File: config.mk
export PLATFORM = asap7
export DESIGN_NAME = alu_rr_sched_flat
export DESIGN_NICKNAME = d
export VERILOG_FILES = /design/src/rtl/alu_rr_sched_if.sv /design/src/rtl/alu_rr_sched.sv /design/src/flat_wrapper.sv
export SDC_FILE = /design/constraint.sdc
export NUM_CORES = 1
export LEC_CHECK = 0
export ABC_CLOCK_PERIOD_IN_PS = 515
export BUFFER_PORTS_ARGS = -buffer_cell BUFx4_ASAP7_75t_R
export CORE_AREA = 1 1 9.9 10.1
export CORNER = BC
export CTS_BUF_LIST = BUFx4_ASAP7_75t_R
export DETAILED_ROUTE_END_ITERATION = 7
export DIE_AREA = 0 0 10.9 11.1
export PLACE_DENSITY = 0.95
export SLEW_MARGIN = 20
export SYNTH_ARGS = -nofsm -noshare
export SYNTH_HDL_FRONTEND = slang
export SYNTH_SLANG_ARGS = --single-unit
File: constraint.sdc
# times in ps, capacitances in fF
create_clock -name clk -period 515 [get_ports clk]
set_input_delay 103 -clock clk [delete_from_list [all_inputs] [get_ports clk]]
set_output_delay 103 -clock clk [all_outputs]
set_load 10 [all_outputs]
File: src/rtl/alu_rr_sched_if.sv
// Bundle of the two requester channels, the shared response channel and the ALU operand/result port.
// slave = scheduler side; master = requesters, response consumer and ALU side.
interface alu_rr_sched_if #(
  parameter int WIDTH = 16,
  parameter int OPW   = 2
);
  logic             req0_valid;
  logic             req0_ready;
  logic [OPW-1:0]   req0_op;
  logic [WIDTH-1:0] req0_a;
  logic [WIDTH-1:0] req0_b;

  logic             req1_valid;
  logic             req1_ready;
  logic [OPW-1:0]   req1_op;
  logic [WIDTH-1:0] req1_a;
  logic [WIDTH-1:0] req1_b;

  logic             rsp_valid;
  logic             rsp_ready;
  logic             rsp_id;
  logic [WIDTH-1:0] rsp_data;
  logic             rsp_cout;

  logic [OPW-1:0]   alu_op;
  logic [WIDTH-1:0] alu_i0;
  logic [WIDTH-1:0] alu_i1;
  logic [WIDTH-1:0] alu_o;
  logic             alu_cout;

  modport slave (
    input  req0_valid, req0_op, req0_a, req0_b,
    input  req1_valid, req1_op, req1_a, req1_b,
    input  rsp_ready, alu_o, alu_cout,
    output req0_ready, req1_ready,
    output rsp_valid, rsp_id, rsp_data, rsp_cout,
    output alu_op, alu_i0, alu_i1
  );

  modport master (
    output req0_valid, req0_op, req0_a, req0_b,
    output req1_valid, req1_op, req1_a, req1_b,
    output rsp_ready, alu_o, alu_cout,
    input  req0_ready, req1_ready,
    input  rsp_valid, rsp_id, rsp_data, rsp_cout,
    input  alu_op, alu_i0, alu_i1
  );
endinterface

File: src/rtl/alu_rr_sched.sv
// Round-robin arbiter sharing one combinational ALU between two requesters; ALU_STATS_EN adds op/stall counters.
// Latency: response valid two cycles after the accept cycle; one op per 3 cycles at best.
// Backpressure: response held stable until rsp_ready; no request accepted while busy.
module alu_rr_sched #(
  parameter int WIDTH = 16,
  parameter int OPW   = 2,
  parameter int STATW = 16
) (
  input  logic               clk,
  input  logic               reset,
  alu_rr_sched_if.slave      bus
`ifdef ALU_STATS_EN
  ,
  output logic [STATW-1:0]   stat_ops0,
  output logic [STATW-1:0]   stat_ops1,
  output logic [STATW-1:0]   stat_stall
`endif
);

  typedef enum logic [1:0] {
    S_IDLE = 2'd0,
    S_EXEC = 2'd1,
    S_RESP = 2'd2
  } state_t;

  state_t           r_state;
  state_t           w_state_nxt;
  logic             r_last;
  logic [OPW-1:0]   r_op;
  logic [WIDTH-1:0] r_i0;
  logic [WIDTH-1:0] r_i1;
  logic             r_id;
  logic [WIDTH-1:0] r_data;
  logic             r_cout;

  logic w_idle;
  logic w_g0;
  logic w_g1;
  logic w_rdy0;
  logic w_rdy1;
  logic w_acc;

  // On a tie the requester that did not win last time gets the grant.
  assign w_idle = (r_state == S_IDLE) && !reset;
  assign w_g0   = bus.req0_valid && (!bus.req1_valid || r_last);
  assign w_g1   = bus.req1_valid && (!bus.req0_valid || !r_last);
  assign w_rdy0 = w_idle && w_g0;
  assign w_rdy1 = w_idle && w_g1;
  assign w_acc  = w_rdy0 || w_rdy1;

  always_comb begin
    w_state_nxt = r_state;
    unique case (r_state)
      S_IDLE:  if (w_acc) w_state_nxt = S_EXEC;
      S_EXEC:  w_state_nxt = S_RESP;
      S_RESP:  if (bus.rsp_ready) w_state_nxt = S_IDLE;
      default: w_state_nxt = S_IDLE;
    endcase
  end

  always_ff @(posedge clk or posedge reset) begin
    if (reset) begin
      r_state <= S_IDLE;
    end else begin
      r_state <= w_state_nxt;
    end
  end

  always_ff @(posedge clk or posedge reset) begin
    if (reset) begin
      r_last <= 1'b1;
      r_op   <= '0;
      r_i0   <= '0;
      r_i1   <= '0;
      r_id   <= 1'b0;
      r_data <= '0;
      r_cout <= 1'b0;
    end else begin
      if (w_acc) begin
        r_op   <= w_g1 ? bus.req1_op : bus.req0_op;
        r_i0   <= w_g1 ? bus.req1_a  : bus.req0_a;
        r_i1   <= w_g1 ? bus.req1_b  : bus.req0_b;
        r_id   <= w_g1;
        r_last <= w_g1;
      end
      if (r_state == S_EXEC) begin
        r_data <= bus.alu_o;
        r_cout <= bus.alu_cout;
      end
    end
  end

  assign bus.req0_ready = w_rdy0;
  assign bus.req1_ready = w_rdy1;
  assign bus.rsp_valid  = (r_state == S_RESP);
  assign bus.rsp_id     = r_id;
  assign bus.rsp_data   = r_data;
  assign bus.rsp_cout   = r_cout;
  assign bus.alu_op     = r_op;
  assign bus.alu_i0     = r_i0;
  assign bus.alu_i1     = r_i1;

`ifdef ALU_STATS_EN
  localparam logic [STATW-1:0] STAT_MAX = '1;

  logic [STATW-1:0] r_ops0;
  logic [STATW-1:0] r_ops1;
  logic [STATW-1:0] r_stall;

  // Counters stick at all-ones rather than wrapping.
  always_ff @(posedge clk or posedge reset) begin
    if (reset) begin
      r_ops0  <= '0;
      r_ops1  <= '0;
      r_stall <= '0;
    end else begin
      if (w_rdy0 && (r_ops0 != STAT_MAX)) r_ops0 <= r_ops0 + 1'b1;
      if (w_rdy1 && (r_ops1 != STAT_MAX)) r_ops1 <= r_ops1 + 1'b1;
      if ((r_state == S_RESP) && !bus.rsp_ready && (r_stall != STAT_MAX))
        r_stall <= r_stall + 1'b1;
    end
  end

  assign stat_ops0  = r_ops0;
  assign stat_ops1  = r_ops1;
  assign stat_stall = r_stall;
`else
  logic w_unused_statw;
  assign w_unused_statw = (STATW > 0);
`endif

endmodule

File: src/flat_wrapper.sv
// flat-port wrapper written by rule: the top's interface ports become plain ports
module alu_rr_sched_flat 
#(
  parameter int WIDTH = 16,
  parameter int OPW   = 2,
  parameter int STATW = 16
)
  (clk, reset, bus_req0_valid, bus_req0_op, bus_req0_a, bus_req0_b, bus_req1_valid, bus_req1_op, bus_req1_a, bus_req1_b, bus_rsp_ready, bus_alu_o, bus_alu_cout, bus_req0_ready, bus_req1_ready, bus_rsp_valid, bus_rsp_id, bus_rsp_data, bus_rsp_cout, bus_alu_op, bus_alu_i0, bus_alu_i1);
  alu_rr_sched_if #(.WIDTH(WIDTH), .OPW(OPW)) bus_i ();
  input  logic clk;
  input  logic reset;
  input wire logic [$bits(bus_i.req0_valid)-1:0] bus_req0_valid;
  input wire logic [$bits(bus_i.req0_op)-1:0] bus_req0_op;
  input wire logic [$bits(bus_i.req0_a)-1:0] bus_req0_a;
  input wire logic [$bits(bus_i.req0_b)-1:0] bus_req0_b;
  input wire logic [$bits(bus_i.req1_valid)-1:0] bus_req1_valid;
  input wire logic [$bits(bus_i.req1_op)-1:0] bus_req1_op;
  input wire logic [$bits(bus_i.req1_a)-1:0] bus_req1_a;
  input wire logic [$bits(bus_i.req1_b)-1:0] bus_req1_b;
  input wire logic [$bits(bus_i.rsp_ready)-1:0] bus_rsp_ready;
  input wire logic [$bits(bus_i.alu_o)-1:0] bus_alu_o;
  input wire logic [$bits(bus_i.alu_cout)-1:0] bus_alu_cout;
  output wire logic [$bits(bus_i.req0_ready)-1:0] bus_req0_ready;
  output wire logic [$bits(bus_i.req1_ready)-1:0] bus_req1_ready;
  output wire logic [$bits(bus_i.rsp_valid)-1:0] bus_rsp_valid;
  output wire logic [$bits(bus_i.rsp_id)-1:0] bus_rsp_id;
  output wire logic [$bits(bus_i.rsp_data)-1:0] bus_rsp_data;
  output wire logic [$bits(bus_i.rsp_cout)-1:0] bus_rsp_cout;
  output wire logic [$bits(bus_i.alu_op)-1:0] bus_alu_op;
  output wire logic [$bits(bus_i.alu_i0)-1:0] bus_alu_i0;
  output wire logic [$bits(bus_i.alu_i1)-1:0] bus_alu_i1;
  assign bus_i.req0_valid = bus_req0_valid;
  assign bus_i.req0_op = bus_req0_op;
  assign bus_i.req0_a = bus_req0_a;
  assign bus_i.req0_b = bus_req0_b;
  assign bus_i.req1_valid = bus_req1_valid;
  assign bus_i.req1_op = bus_req1_op;
  assign bus_i.req1_a = bus_req1_a;
  assign bus_i.req1_b = bus_req1_b;
  assign bus_i.rsp_ready = bus_rsp_ready;
  assign bus_i.alu_o = bus_alu_o;
  assign bus_i.alu_cout = bus_alu_cout;
  assign bus_req0_ready = bus_i.req0_ready;
  assign bus_req1_ready = bus_i.req1_ready;
  assign bus_rsp_valid = bus_i.rsp_valid;
  assign bus_rsp_id = bus_i.rsp_id;
  assign bus_rsp_data = bus_i.rsp_data;
  assign bus_rsp_cout = bus_i.rsp_cout;
  assign bus_alu_op = bus_i.alu_op;
  assign bus_alu_i0 = bus_i.alu_i0;
  assign bus_alu_i1 = bus_i.alu_i1;
  alu_rr_sched #(.WIDTH(WIDTH), .OPW(OPW), .STATW(STATW)) u_core (.clk(clk), .reset(reset), .bus(bus_i));
endmodule
Yosys cells after proc, flatten, opt, wreduce, memory -nomap -nowiden --
Index checks and enable logic that the tools add are counted.
Cells by class: reductions and logical operators 14, eq/ne operators 4, muxes and demuxes 6
Operators by type and width (number):
- 2-to-1 mux 16 bit | 2
- 2-to-1 mux 2 bit | 3
- one-hot mux 2 bit (3 select lines) | 1
- logical AND 1 bit | 5
- zero test 1 bit | 4
- logical OR 1 bit | 3
- == test 2 x 1 -> 1 bit, second input constant | 1
- == test 2 bit, second input constant | 1
- zero test 2 bit | 1
- != test 2 x 1 -> 1 bit, second input constant | 1
- != test 2 bit, second input constant | 1
- AND reduction 2 bit | 1
Word-level totals: flip-flop bits (word level) 55, logic and storage cells 32

Logic depth before layout (Yosys ltp) --
Gate-level depths: netlist of the first run.
word-level depth 7, gate-level depth with buffers 6

Worst setup path after synthesis of the first run --
No wires, ideal clock.
path type in2out, from in reset, to out bus_req0_ready, stages 4, arrival 308.0 ps, required time 412.0 ps, path buffers 1, slack 104.0 ps, cells stage by stage INVx1 AND3x1 OA211x2 BUFx2
On the way: word-level cells in the longest chain between the ends 3
RTL lines:
- start, declared | line flat_wrapper.sv:11 | input logic reset;
- zero test 1 bit | line alu_rr_sched.sv:44 | assign w_idle = (r_state == S_IDLE) && !reset;
- logical AND 1 bit | line alu_rr_sched.sv:44
- logical AND 1 bit | line alu_rr_sched.sv:47 | assign w_rdy0 = w_idle && w_g0;
- end, declared | line flat_wrapper.sv:23 | output wire logic [$bits(bus_i.req0_ready)-1:0] bus_req0_ready;
No other way between the ends.

Final worst setup path of the first run --
from reg u_core.r_state[1], to out bus_req0_ready
On the way: word-level cells in the longest chain between the ends 3
RTL lines:
- start, declared | line alu_rr_sched.sv:26 | state_t r_state;
- start signal, assigned | line alu_rr_sched.sv:65 | r_state <= w_state_nxt;
- zero test 2 bit | line alu_rr_sched.sv:44
- logical AND 1 bit | line alu_rr_sched.sv:44
- logical AND 1 bit | line alu_rr_sched.sv:47
No other way between the ends.

==> metrics.md, run 1 <==
| Metric | Value |
|---|---|
| Syn Area/Cell | 0.1440 um2 |
| Post-DRT Antenna Nets | 0 |
| Min-Delay Endpoint | u_core.bus.rsp_id |
| Finished Cell Area | 59.43 um2 |
| Worst setup SP type | flip-flop |
| Clock Skew | 3.277 ps |
| Die W | 10.90 um |
| CP Capture Type | primary output |
| Reg2reg setup slack | 227 ps |
| Cell type with the largest total area after synthesis | DFFASRHQNx1 |
| Standard-cell row count | 33 |
| Max Root-Sink Buffers | 2 |
| Core footprint | 78.91 um2 |
| CTS H-tree depth | 2 |
| TritonCTS Buffers | 5 |
| Worst Hold Path Cells | 1 |
| Detailed Place HPWL | 764 um |
| Vias in the first global route | 3381 |
| Worst Path Arrival | 232 ps |
| Hold path start | u_core.bus.rsp_id |
| Mapped Area | 41.33 um2 |
| Power per cell area | 17580 nW/um2 |
| TritonCTS clock tree | done |
| Max cap viols | 0 |
| F_max | 2988 MHz |
| Slew margin rel. | 55.12% |
| DR vias/cell | 6.360 |
| Initial Utilization | 52.38% |
| Worst endpoint required time | 412 ps |
| Grt M2 use | 20.40% |
| M2 wire length | 320 um |
| Minimum clock period | 334.7 ps |
| Via count of the routed design | 3428 |
| Final setup vio count | 0 |
| Layout area overhead | 43.78% |
| Synth Instances | 287 |
| Post_cts resized | 0 |
| All-Layer GR Usage | 10.17% |
| Crit path kind | flip-flop to primary output |
| Largest net degree at the start of global routing | 56 |
| Clock latency at the later pin of the worst-skew pair | 44 ps |
| Drt pass-1 iters | 4 |
| Worst Max-Slew Pin Slew | 143.6 ps |
| Die ar. | 121.0 um2 |
| Port-buffer cells | 144 |
| Sequential share of the synthesized area | 50.44% |
| Pleak | 30.38 nW |
| R2R depth | 4 |
| Share of layout cells above drive strength 1 | 51.16% |
| Die Ht | 11.10 um |
| CTS clk-pin slew, worst paths | 22 ps |
| Final Cycle Share | 64.99% |
| Worst r2r src | u_core.r_state[1] |
| DRC | 0 |
| M4 WL | 142 um |
| Synthesis-stage register bit count | 55 |
| Status | finished clean |
| Busiest grt layer | M2 |
| Tot Pwr | 1.045 mW |
| Fin Setup TNS | 0 ps |
| Clock sinks | 55 |
| CTS root buf | BUFx4 |
| Number of diodes | 0 |
| GR Layer Usage M4 | 5.223% |
| Setup crit start | u_core.r_state[1] |
| Post-CTS Setup Bufs | 0 |
| Synth area leaders | DFFASRHQNx1, OA21x2, AO221x1 |
| Synth warnings | 1 |
| Worst-path fanout max | 22 |
| NumNets Final | 562 |
| Final WL | 996 um |
| RSZ-0062 raised after global routing | false |
| DR iter-0 viols | 158 |
| Slew Viols, Final | 0 |
| Grt total ovfl | 0 |
| Fin. Hold Viols | 0 |
| M3 WL | 460 um |
| Per-cell routed wire length | 1.848 um |
| Post-DP Area | 58.70 um2 |
| Min-Delay Path Class | flip-flop to flip-flop |
| Hold-fix buffers, CTS | 0 |
| Min Hold Slack | 40.46 ps |
| Fill count | 411 |
| Final GP Congestion | 0.5500 |
| Cell variety after synth | 20 |
| Reg2reg end | u_core.bus.alu_i1[3] |
| Share of the synthesized area in the top cell type | 50.44% |
| IO Count | 145 |
| Peak VDD IR | 4523 uV |
| GR Layer Usage M3 | 19.76% |
| First-pass GRT wire length | 1581 um |
## area by class of cell
| type | count | area [um2] | share of cell area, % |
|---|---|---|---|
| sequential | 55 | 20.85 | 35.08 |
| tap | 66 | 1.925 | 3.238 |
| clock inverter | 2 | 0.1166 | 0.1963 |
| clock buffer | 6 | 0.6124 | 1.030 |
| timing repair buffer | 146 | 14.87 | 25.02 |
| multi-input combinational | 151 | 16.10 | 27.09 |
| tie | 55 | 2.406 | 4.048 |
| inverter | 58 | 2.552 | 4.293 |
## cells by family after synthesis
| kind of cell | count (synthesis) | synth area share (%) |
|---|---|---|
| simple gates | 45 | 9.559 |
| compound gates | 106 | 29.38 |
| flops | 55 | 50.44 |
| other cells | 1 | 0.1058 |
| buf+inv | 80 | 10.51 |
## flip-flops by register name (all words and copies together) (netlist names)
register and count:
u_core.bus.alu_i0 16, u_core.bus.alu_i1 16, u_core.r_last 1, u_core.bus.rsp_id 1
u_core.bus.rsp_data 16, u_core.bus.rsp_cout 1, u_core.bus.alu_op 2, u_core.r_state 2
## critical path: stages (launching register included)
cell and delay [ps]:
DFFASRHQNx1 95, AND3x1 38, OA211x2 24, BUFx4 26
## synth_stat cells
| cell type | n |
|---|---|
| OR3x2 | 1 |
| AOI22x1 | 1 |
| NOR2x1 | 2 |
| AND2x2 | 34 |
| BUFx6f | 1 |
| OA211x2 | 1 |
| NAND2x1 | 4 |
| BUFx2 | 15 |
| INVx2 | 1 |
| AND3x1 | 2 |
| INVx1 | 57 |
| BUFx3 | 5 |
| BUFx4f | 1 |
| OR3x1 | 2 |
| AO221x1 | 34 |
| OA21x2 | 51 |
| AO21x1 | 18 |
| DFFASRHQNx1 | 55 |
| OAI22x1 | 1 |
| TIEHIx1 | 1 |
## routing by layer
metal,part of all wire [%],vias up
M1,-,1276
M2,32,1778
M3,46,293
M4,14,79
M5,7.3,2
M6,0,0
M7,0,-
## through the flow
stage	util [%]	cells	worst slack [ps]
floorplan	-	341	104.0
global placement	74.39	531	200.3
detailed placement	74.39	531	196.7
CTS	75.31	539	182.0
global route	75.31	539	174.5
finish	75.31	539	180.3
## worst max-delay path by stage
stage | end | slack (ps) | depth (start not counted)
after floorplan | bus_req0_ready | 104 | 4
after global placement | u_core.bus.alu_i0[0] | 200 | 5
after detailed placement | u_core.bus.alu_i0[1] | 197 | 5
after CTS | bus_req0_ready | 182 | 3
after global routing | bus_req0_ready | 174 | 3
final | bus_req0_ready | 180 | 3
## layout by cell type, fill, tap and decap left out, types with 3 or more instances in the layout
| master | netlist | layout |
|---|---|---|
| TIEHIx1 | 1 | 55 |
| INVx1 | 57 | 57 |
| AND2x2 | 34 | 34 |
| NAND2x1 | 4 | 4 |
| AO221x1 | 34 | 34 |
| DFFASRHQNx1 | 55 | 55 |
| BUFx4 | 0 | 150 |
| OA21x2 | 51 | 51 |
| AO21x1 | 18 | 18 |
| INVx2 | 1 | 3 |
## report_power, final
part	internal (mW)	switching (mW)
registers	0.276	0.0310
clock network	0.0294	0.0483
logic	0.254	0.406
total	0.560	0.485
(Power assumes the default switching activity.)
==> run 2: changes to the inputs <==
--- a/config.mk
+++ b/config.mk
@@ -5,14 +5,14 @@
 export SDC_FILE = /design/constraint.sdc
 export NUM_CORES = 1
 export LEC_CHECK = 0
-export ABC_CLOCK_PERIOD_IN_PS = 515
+export ABC_CLOCK_PERIOD_IN_PS = 340
 export BUFFER_PORTS_ARGS = -buffer_cell BUFx4_ASAP7_75t_R
-export CORE_AREA = 1 1 9.9 10.1
+export CORE_AREA = 1 1 10.2 10.4
 export CORNER = BC
 export CTS_BUF_LIST = BUFx4_ASAP7_75t_R
 export DETAILED_ROUTE_END_ITERATION = 7
-export DIE_AREA = 0 0 10.9 11.1
-export PLACE_DENSITY = 0.95
+export DIE_AREA = 0 0 11.2 11.4
+export PLACE_DENSITY = 0.93
 export SLEW_MARGIN = 20
 export SYNTH_ARGS = -nofsm -noshare
 export SYNTH_HDL_FRONTEND = slang
==> constraint.sdc (replaced) <==
# times in ps, capacitances in fF
create_clock -name clk -period 340 [get_ports clk]
set_input_delay 68 -clock clk [delete_from_list [all_inputs] [get_ports clk]]
set_output_delay 68 -clock clk [all_outputs]
set_load 10 [all_outputs]
==> metrics.md, run 2 (same netlist as run 1, synthesis figures left out) <==
| Metric | Value |
|---|---|
| DR vias/cell | 6.245 (was 6.360) |
| Per-cell routed wire length | 1.817 um (was 1.848 um) |
| TritonCTS clock tree | done (unchanged) |
| CTS clk-pin slew, worst paths | 23 ps (was 22 ps) |
| Final worst setup slack | 76.19 ps (was 180.3 ps) |
| Final GP Congestion | 0.5348 (was 0.5500) |
| Finished Cell Area | 59.62 um2 (was 59.43 um2) |
| Slew Viols, Final | 0 (unchanged) |
| DRC | 0 (unchanged) |
| Drt pass-1 iters | 5 (was 4) |
| Worst-path fanout max | 20 (was 22) |
| Post-Place Cells | 534 (was 531) |
| Post-DP Area | 58.86 um2 (was 58.70 um2) |
| Die Ht | 11.40 um (was 11.10 um) |
| Final WL | 985 um (was 996 um) |
| Post-Route Utilization | 71.16% (was 75.31%) |
| Fin Setup TNS | 0 ps (unchanged) |
| Clock latency at the later pin of the worst-skew pair | 44 ps (about the same) |
| Max Root-Sink Buffers | 2 (unchanged) |
| Status | finished clean (unchanged) |
| Post_cts resized | 0 (unchanged) |
| Worst Path Arrival | 196 ps (was 232 ps) |
| Worst Max-Slew Pin Slew | 140.6 ps (was 143.6 ps) |
| Port-buffer cells | 144 (unchanged) |
| Number of diodes | 0 (unchanged) |
| CTS root buf | BUFx4 (unchanged) |
| Standard-cell row count | 34 (was 33) |
| All-Layer GR Usage | 9.469% (was 10.17%) |
| Most common cell after layout, fill and taps aside | BUFx4 (unchanged) |
| Worst r2r src | u_core.r_state[1] (unchanged) |
| Core footprint | 83.78 um2 (was 78.91 um2) |
| Hold path start | u_core.bus.rsp_id (unchanged) |
| CTS H-tree depth | 2 (unchanged) |
| Max cap viols | 0 (unchanged) |
| CP Capture Type | primary output (unchanged) |
| DR iter-0 viols | 118 (was 158) |
| Worst setup SP type | flip-flop (unchanged) |
| Post-CTS Setup Bufs | 0 (unchanged) |
| Pleak | 30.53 nW (was 30.38 nW) |
| Initial Utilization | 49.34% (was 52.38%) |
| Clock Skew | 3.027 ps (was 3.277 ps) |
| Crit path kind | flip-flop to primary output (unchanged) |
| Via count of the routed design | 3385 (was 3428) |
| Minimum clock period | 263.8 ps |
| Die W | 11.20 um (was 10.90 um) |
| Vias in the first global route | 3399 (was 3381) |
| Peak VDD IR | 9138 uV (was 4523 uV) |
| NumNets Final | 563 (was 562) |
| Power per cell area | 26590 nW/um2 (was 17580 nW/um2) |
| Most frequent cells in the layout | BUFx4, INVx1, DFFASRHQNx1, TIEHIx1, OA21x2 (unchanged) |
| Grt total ovfl | 0 (unchanged) |
| Layout area overhead | 44.23% (was 43.78%) |
| Worst endpoint required time | 272 ps (was 412 ps) |
| Setup crit start | u_core.r_state[0] (was u_core.r_state[1]) |
| IO Count | 145 (unchanged) |
| TritonCTS Buffers | 5 (unchanged) |
| Die ar. | 127.7 um2 (was 121.0 um2) |
| Final setup vio count | 0 (unchanged) |
| Min-Delay Path Class | flip-flop to flip-flop (unchanged) |
| First-pass GRT wire length | 1575 um (was 1581 um) |
| Share of layout cells above drive strength 1 | 51.48% (was 51.16%) |
| F_max | 3791 MHz |
| RSZ-0062 raised after global routing | false (unchanged) |
| Post-DRT Antenna Nets | 0 (unchanged) |
| Fin. Hold Viols | 0 (unchanged) |
| Largest net degree at the start of global routing | 56 (unchanged) |
| Slew margin rel. | 56.06% (was 55.12%) |
| Final Cycle Share | 77.59% |
| Hold-fix buffers, CTS | 0 (unchanged) |
| Clock sinks | 55 (unchanged) |
| Detailed Place HPWL | 760.3 um (was 764 um) |
| Place WS | 60.23 ps (was 196.7 ps) |
| Final non-filler cell total | 542 (was 539) |
[run 2: cell count changes in the layout (fill, tap and decap cells not counted), sizes merged]
cell,change
INV,+1
[run 2: cell type report]
cell class	instances	area, um2
fill	469	24.16
sequential	55	20.85
multi-input combinational	151	16.10
timing repair buffer	147	14.96
inverter	58	2.566
tie	55	2.406
tap	68	1.983
clock buffer	5	0.5103
clock inverter	3	0.2479
[run 2: worst max-delay path, stage by stage, from the launching register on]
cell	delay, ps
DFFASRHQNx1	52
INVx1	51
NOR2x1	15
BUFx4	29
[run 2: through the flow]
stage	hold WS [ps]	total power, mW
finish	39.38	1.585
global route	39.07	1.629
CTS	39.19	1.591
detailed placement	39.05	1.475
global placement	38.88	1.466
floorplan	37.49	1.206
[run 2: path summary, 6_finish.rpt]
kind | endpoint | slack (ps) | cells past startpoint
max | bus_rsp_valid | 76 | 3
max reg2reg | u_core.bus.alu_i1[10] | 109 | 4
min | u_core.bus.rsp_id | 39 | 1
min in group asynchronous | u_core.bus.alu_i0[8] | 67 | 3
max in group asynchronous | u_core.r_last | 229 | 3
min reg2reg | u_core.bus.rsp_id | 39 | 1
[run 2: report_power, final]
| group | switching [mW] | internal [mW] |
|---|---|---|
| Sequential | 0.0383 | 0.418 |
| Clock | 0.0798 | 0.0412 |
| Combinational | 0.622 | 0.386 |
[run 2: per-layer routing]
metal / wire, um / global-route usage [%] / up-vias
M2: 323 / 19.98 / 1776
M4: 140 / 4.859 / 74
M6: 0 / 0 / 0
M7: 0 / 0 / -
M3: 458 / 18.39 / 257
M5: 63 / 3.535 / 0
M1: - / - / 1278
==> run 3: changes to the inputs <==
--- a/config.mk
+++ b/config.mk
@@ -5,13 +5,14 @@
 export SDC_FILE = /design/constraint.sdc
 export NUM_CORES = 1
 export LEC_CHECK = 0
-export ABC_CLOCK_PERIOD_IN_PS = 340
+export ABC_AREA = 1
+export ABC_CLOCK_PERIOD_IN_PS = 259
 export BUFFER_PORTS_ARGS = -buffer_cell BUFx4_ASAP7_75t_R
-export CORE_AREA = 1 1 10.2 10.4
+export CORE_AREA = 1 1 10.7 10.9
 export CORNER = BC
 export CTS_BUF_LIST = BUFx4_ASAP7_75t_R
 export DETAILED_ROUTE_END_ITERATION = 7
-export DIE_AREA = 0 0 11.2 11.4
+export DIE_AREA = 0 0 11.7 11.9
 export PLACE_DENSITY = 0.93
 export SLEW_MARGIN = 20
 export SYNTH_ARGS = -nofsm -noshare
==> constraint.sdc (replaced) <==
# times in ps, capacitances in fF
create_clock -name clk -period 259 [get_ports clk]
set_input_delay 51.8 -clock clk [delete_from_list [all_inputs] [get_ports clk]]
set_output_delay 51.8 -clock clk [all_outputs]
set_load 10 [all_outputs]
==> metrics.md, run 3 <==
| Metric | Value |
|---|---|
| Gate power share | 66.3% (was 63.6%) |
| Reg2reg end | u_core.bus.alu_i0[14] (was u_core.bus.alu_i1[10]) |
| Core footprint | 93.95 um2 (was 83.78 um2) |
| Worst-path fanout max | 3 (was 20) |
| Power per cell area | 34170 nW/um2 (was 26590 nW/um2) |
| Fin Setup TNS | 0 ps (unchanged) |
| Final Cycle Share | 91.02% |
| Drt pass-1 iters | 3 (was 5) |
| Pleak | 35.84 nW (was 30.53 nW) |
| Post-CTS Setup Bufs | 0 (unchanged) |
| Min Hold Slack | 22.59 ps (was 39.38 ps) |
| Share of layout cells above drive strength 1 | 27.79% (was 51.48%) |
| Layout area overhead | 41.05% (was 44.23%) |
| RSZ-0062 raised after global routing | false (unchanged) |
| Largest net degree at the start of global routing | 56 (unchanged) |
| First-pass GRT wire length | 1607 um (was 1575 um) |
| Mapped Area | 47.31 um2 (was 41.33 um2) |
| Sequential share of power | 27.2% (was 28.8%) |
| TritonCTS Buffers | 5 (unchanged) |
| Final WL | 966 um (was 985 um) |
| Die Ht | 11.90 um (was 11.40 um) |
| Slew margin rel. | 61.45% (was 56.06%) |
| Synth Instances | 384 (was 287) |
| Worst Max-Slew Pin Slew | 123.4 ps (was 140.6 ps) |
| Clock share of power | 6.6% (was 7.6%) |
| CTS root buf | BUFx4 (unchanged) |
| Sw Ratio | 51.38% (was 46.67%) |
| Number of diodes | 0 (unchanged) |
| Synthesis-stage register bit count | 55 (unchanged) |
| Minimum clock period | 235.7 ps |
| TritonCTS clock tree | done (unchanged) |
| Synth Flop Type | DFFASRHQNx1 (unchanged) |
| DRC | 0 (unchanged) |
| Worst endpoint required time | 207 ps (was 272 ps) |
| Worst r2r src | u_core.r_last (was u_core.r_state[1]) |
| Setup crit start | u_core.r_state[0] (unchanged) |
| Most common cell after layout, fill and taps aside | NAND2x1 (was BUFx4) |
| Clock sinks | 55 (unchanged) |
| F_max | 4242 MHz |
| NumNets Final | 672 (was 563) |
| Vias in the first global route | 3765 (was 3399) |
| Post-synth top cells | NAND2x1, INVx1, DFFASRHQNx1 (was INVx1, DFFASRHQNx1, OA21x2) |
| Post-DRT Antenna Nets | 0 (unchanged) |
| Die ar. | 139.2 um2 (was 127.7 um2) |
| CTS clk-pin slew, worst paths | 23 ps (about the same) |
| Top-count cell post-synth | NAND2x1 (was INVx1) |
| Synth warnings | 1 (unchanged) |
| Port-buffer cells | 144 (unchanged) |
| Worst setup SP type | flip-flop (unchanged) |
| Standard-cell row count | 36 (was 34) |
| Slew Viols, Final | 0 (unchanged) |
| Status | finished clean (unchanged) |
| Detailed Place HPWL | 784.2 um (was 760.3 um) |
| Share of the synthesized area in the top cell type | 44.07% (was 50.44%) |
| Worst Path Arrival | 184 ps (was 196 ps) |
| Tot Pwr | 2.280 mW (was 1.585 mW) |
| Internal | 1.108 mW (was 0.8453 mW) |
| Min-Delay Path Class | primary input to flip-flop (was flip-flop to flip-flop) |
| Most frequent cells in the layout | NAND2x1, BUFx4, INVx1 (was BUFx4, INVx1, DFFASRHQNx1, TIEHIx1, OA21x2) |
| Grt total ovfl | 0 (unchanged) |
| Sequential share of the synthesized area | 44.07% (was 50.44%) |
| Post_cts resized | 0 (unchanged) |
| DR iter-0 viols | 85 (was 118) |
| CTS H-tree depth | 2 (unchanged) |
| NetSw | 1.172 mW (was 0.7399 mW) |
| Fin. Hold Viols | 0 (unchanged) |
| Reg2reg setup slack | 64 ps (was 109 ps) |
| Cell type with the largest total area after synthesis | DFFASRHQNx1 (unchanged) |
| IO Count | 145 (unchanged) |
| Clock Skew | 3.113 ps (was 3.027 ps) |
| CP Capture Type | primary output (unchanged) |
| Hold-fix buffers, CTS | 0 (unchanged) |
| Cell variety after synth | 14 (was 20) |
| Final setup vio count | 0 (unchanged) |
| Per-cell routed wire length | 1.475 um (was 1.817 um) |
| Max cap viols | 0 (unchanged) |
| Fill count | 559 (was 469) |
| Initial Utilization | 50.36% (was 49.34%) |
| Synth area leaders | DFFASRHQNx1, NAND2x1, INVx1 (was DFFASRHQNx1, OA21x2, AO221x1) |
| Clock latency at the later pin of the worst-skew pair | 44 ps (about the same) |
| DR vias/cell | 5.466 (was 6.245) |
| Ys async rst share | 100.0% (unchanged) |
| Via count of the routed design | 3580 (was 3385) |
| R2R depth | 7 (was 4) |
| Die W | 11.70 um (was 11.20 um) |
| Crit path capture | bus_req1_ready (was bus_rsp_valid) |
| All-Layer GR Usage | 8.873% (was 9.469%) |
| Crit path kind | flip-flop to primary output (unchanged) |
| Peak VDD IR | 12120 uV (was 9138 uV) |
| Final GP Congestion | 0.5267 (was 0.5348) |
| Syn Area/Cell | 0.1232 um2 (was 0.1440 um2) |
| Max Root-Sink Buffers | 2 (unchanged) |
[run 3: cell families after synthesis]
kind of cell	synth area share [%]
simple gates	42.28
buf+inv	8.382
flops	44.07
compound gates	5.177
other cells	0.09245
[run 3: power by group through the flow]
stage / Combinational, mW / Sequential, mW / Clock [mW]
after floorplan: 1.13 / 0.622 / 0
after global placement: 1.51 / 0.627 / 0
after detailed placement: 1.52 / 0.631 / 0
after CTS: 1.52 / 0.621 / 0.153
after global routing: 1.56 / 0.628 / 0.161
final: 1.51 / 0.620 / 0.150
[run 3: per-layer routing]
layer / global-route usage (%) / vias up / wire length (um)
M1: - / 1444 / -
M2: 16.88 / 1783 / 295
M3: 18.58 / 270 / 462
M4: 4.396 / 83 / 130
M5: 3.717 / 0 / 78
M6: 0 / 0 / 0
M7: 0 / - / 0
[run 3: worst min-delay path by stage]
stage | to | start | cells past startpoint
floorplan | u_core.bus.rsp_cout | u_core.bus.rsp_cout | 2
global placement | u_core.bus.rsp_id | u_core.bus.rsp_id | 2
detailed placement | u_core.bus.rsp_id | u_core.bus.rsp_id | 2
CTS | u_core.bus.rsp_data[7] | bus_alu_o[7] | 2
global route | u_core.bus.rsp_data[13] | bus_alu_o[13] | 2
finish | u_core.bus.rsp_data[7] | bus_alu_o[7] | 2
[run 3: per-stage QoR]
step | instances | setup WS (ps) | cell area [um2] | utilization (%)
3_5_place_dp | 647 | 56.58 | 66.03 | 70.28
3_3_place_gp | 647 | 60.03 | 66.03 | 70.28
4_1_cts | 655 | 22.72 | 66.73 | 71.03
5_1_grt | 655 | 14.37 | 66.73 | 71.03
2_1_floorplan | 438 | 22.89 | 49.69 | -
6_report | 655 | 23.26 | 66.73 | 71.03
[run 3: layout make-up]
cell class | count | area, um2 | area share [%]
Clock buffer | 5 | 0.5103 | 0.7647
Tie cell | 55 | 2.406 | 3.605
Sequential cell | 55 | 20.85 | 31.24
Tap cell | 72 | 2.100 | 3.146
Inverter | 60 | 2.654 | 3.976
Multi-Input combinational cell | 253 | 22.45 | 33.65
Clock inverter | 3 | 0.1895 | 0.2840
Timing Repair Buffer | 152 | 15.57 | 23.33
[run 3: critical path, stage by stage (launching register included)]
cell         delay, ps
DFFASRHQNx1         53
INVx1               18
NOR3x1              20
NAND2x1             11
INVx1               10
BUFx4               27
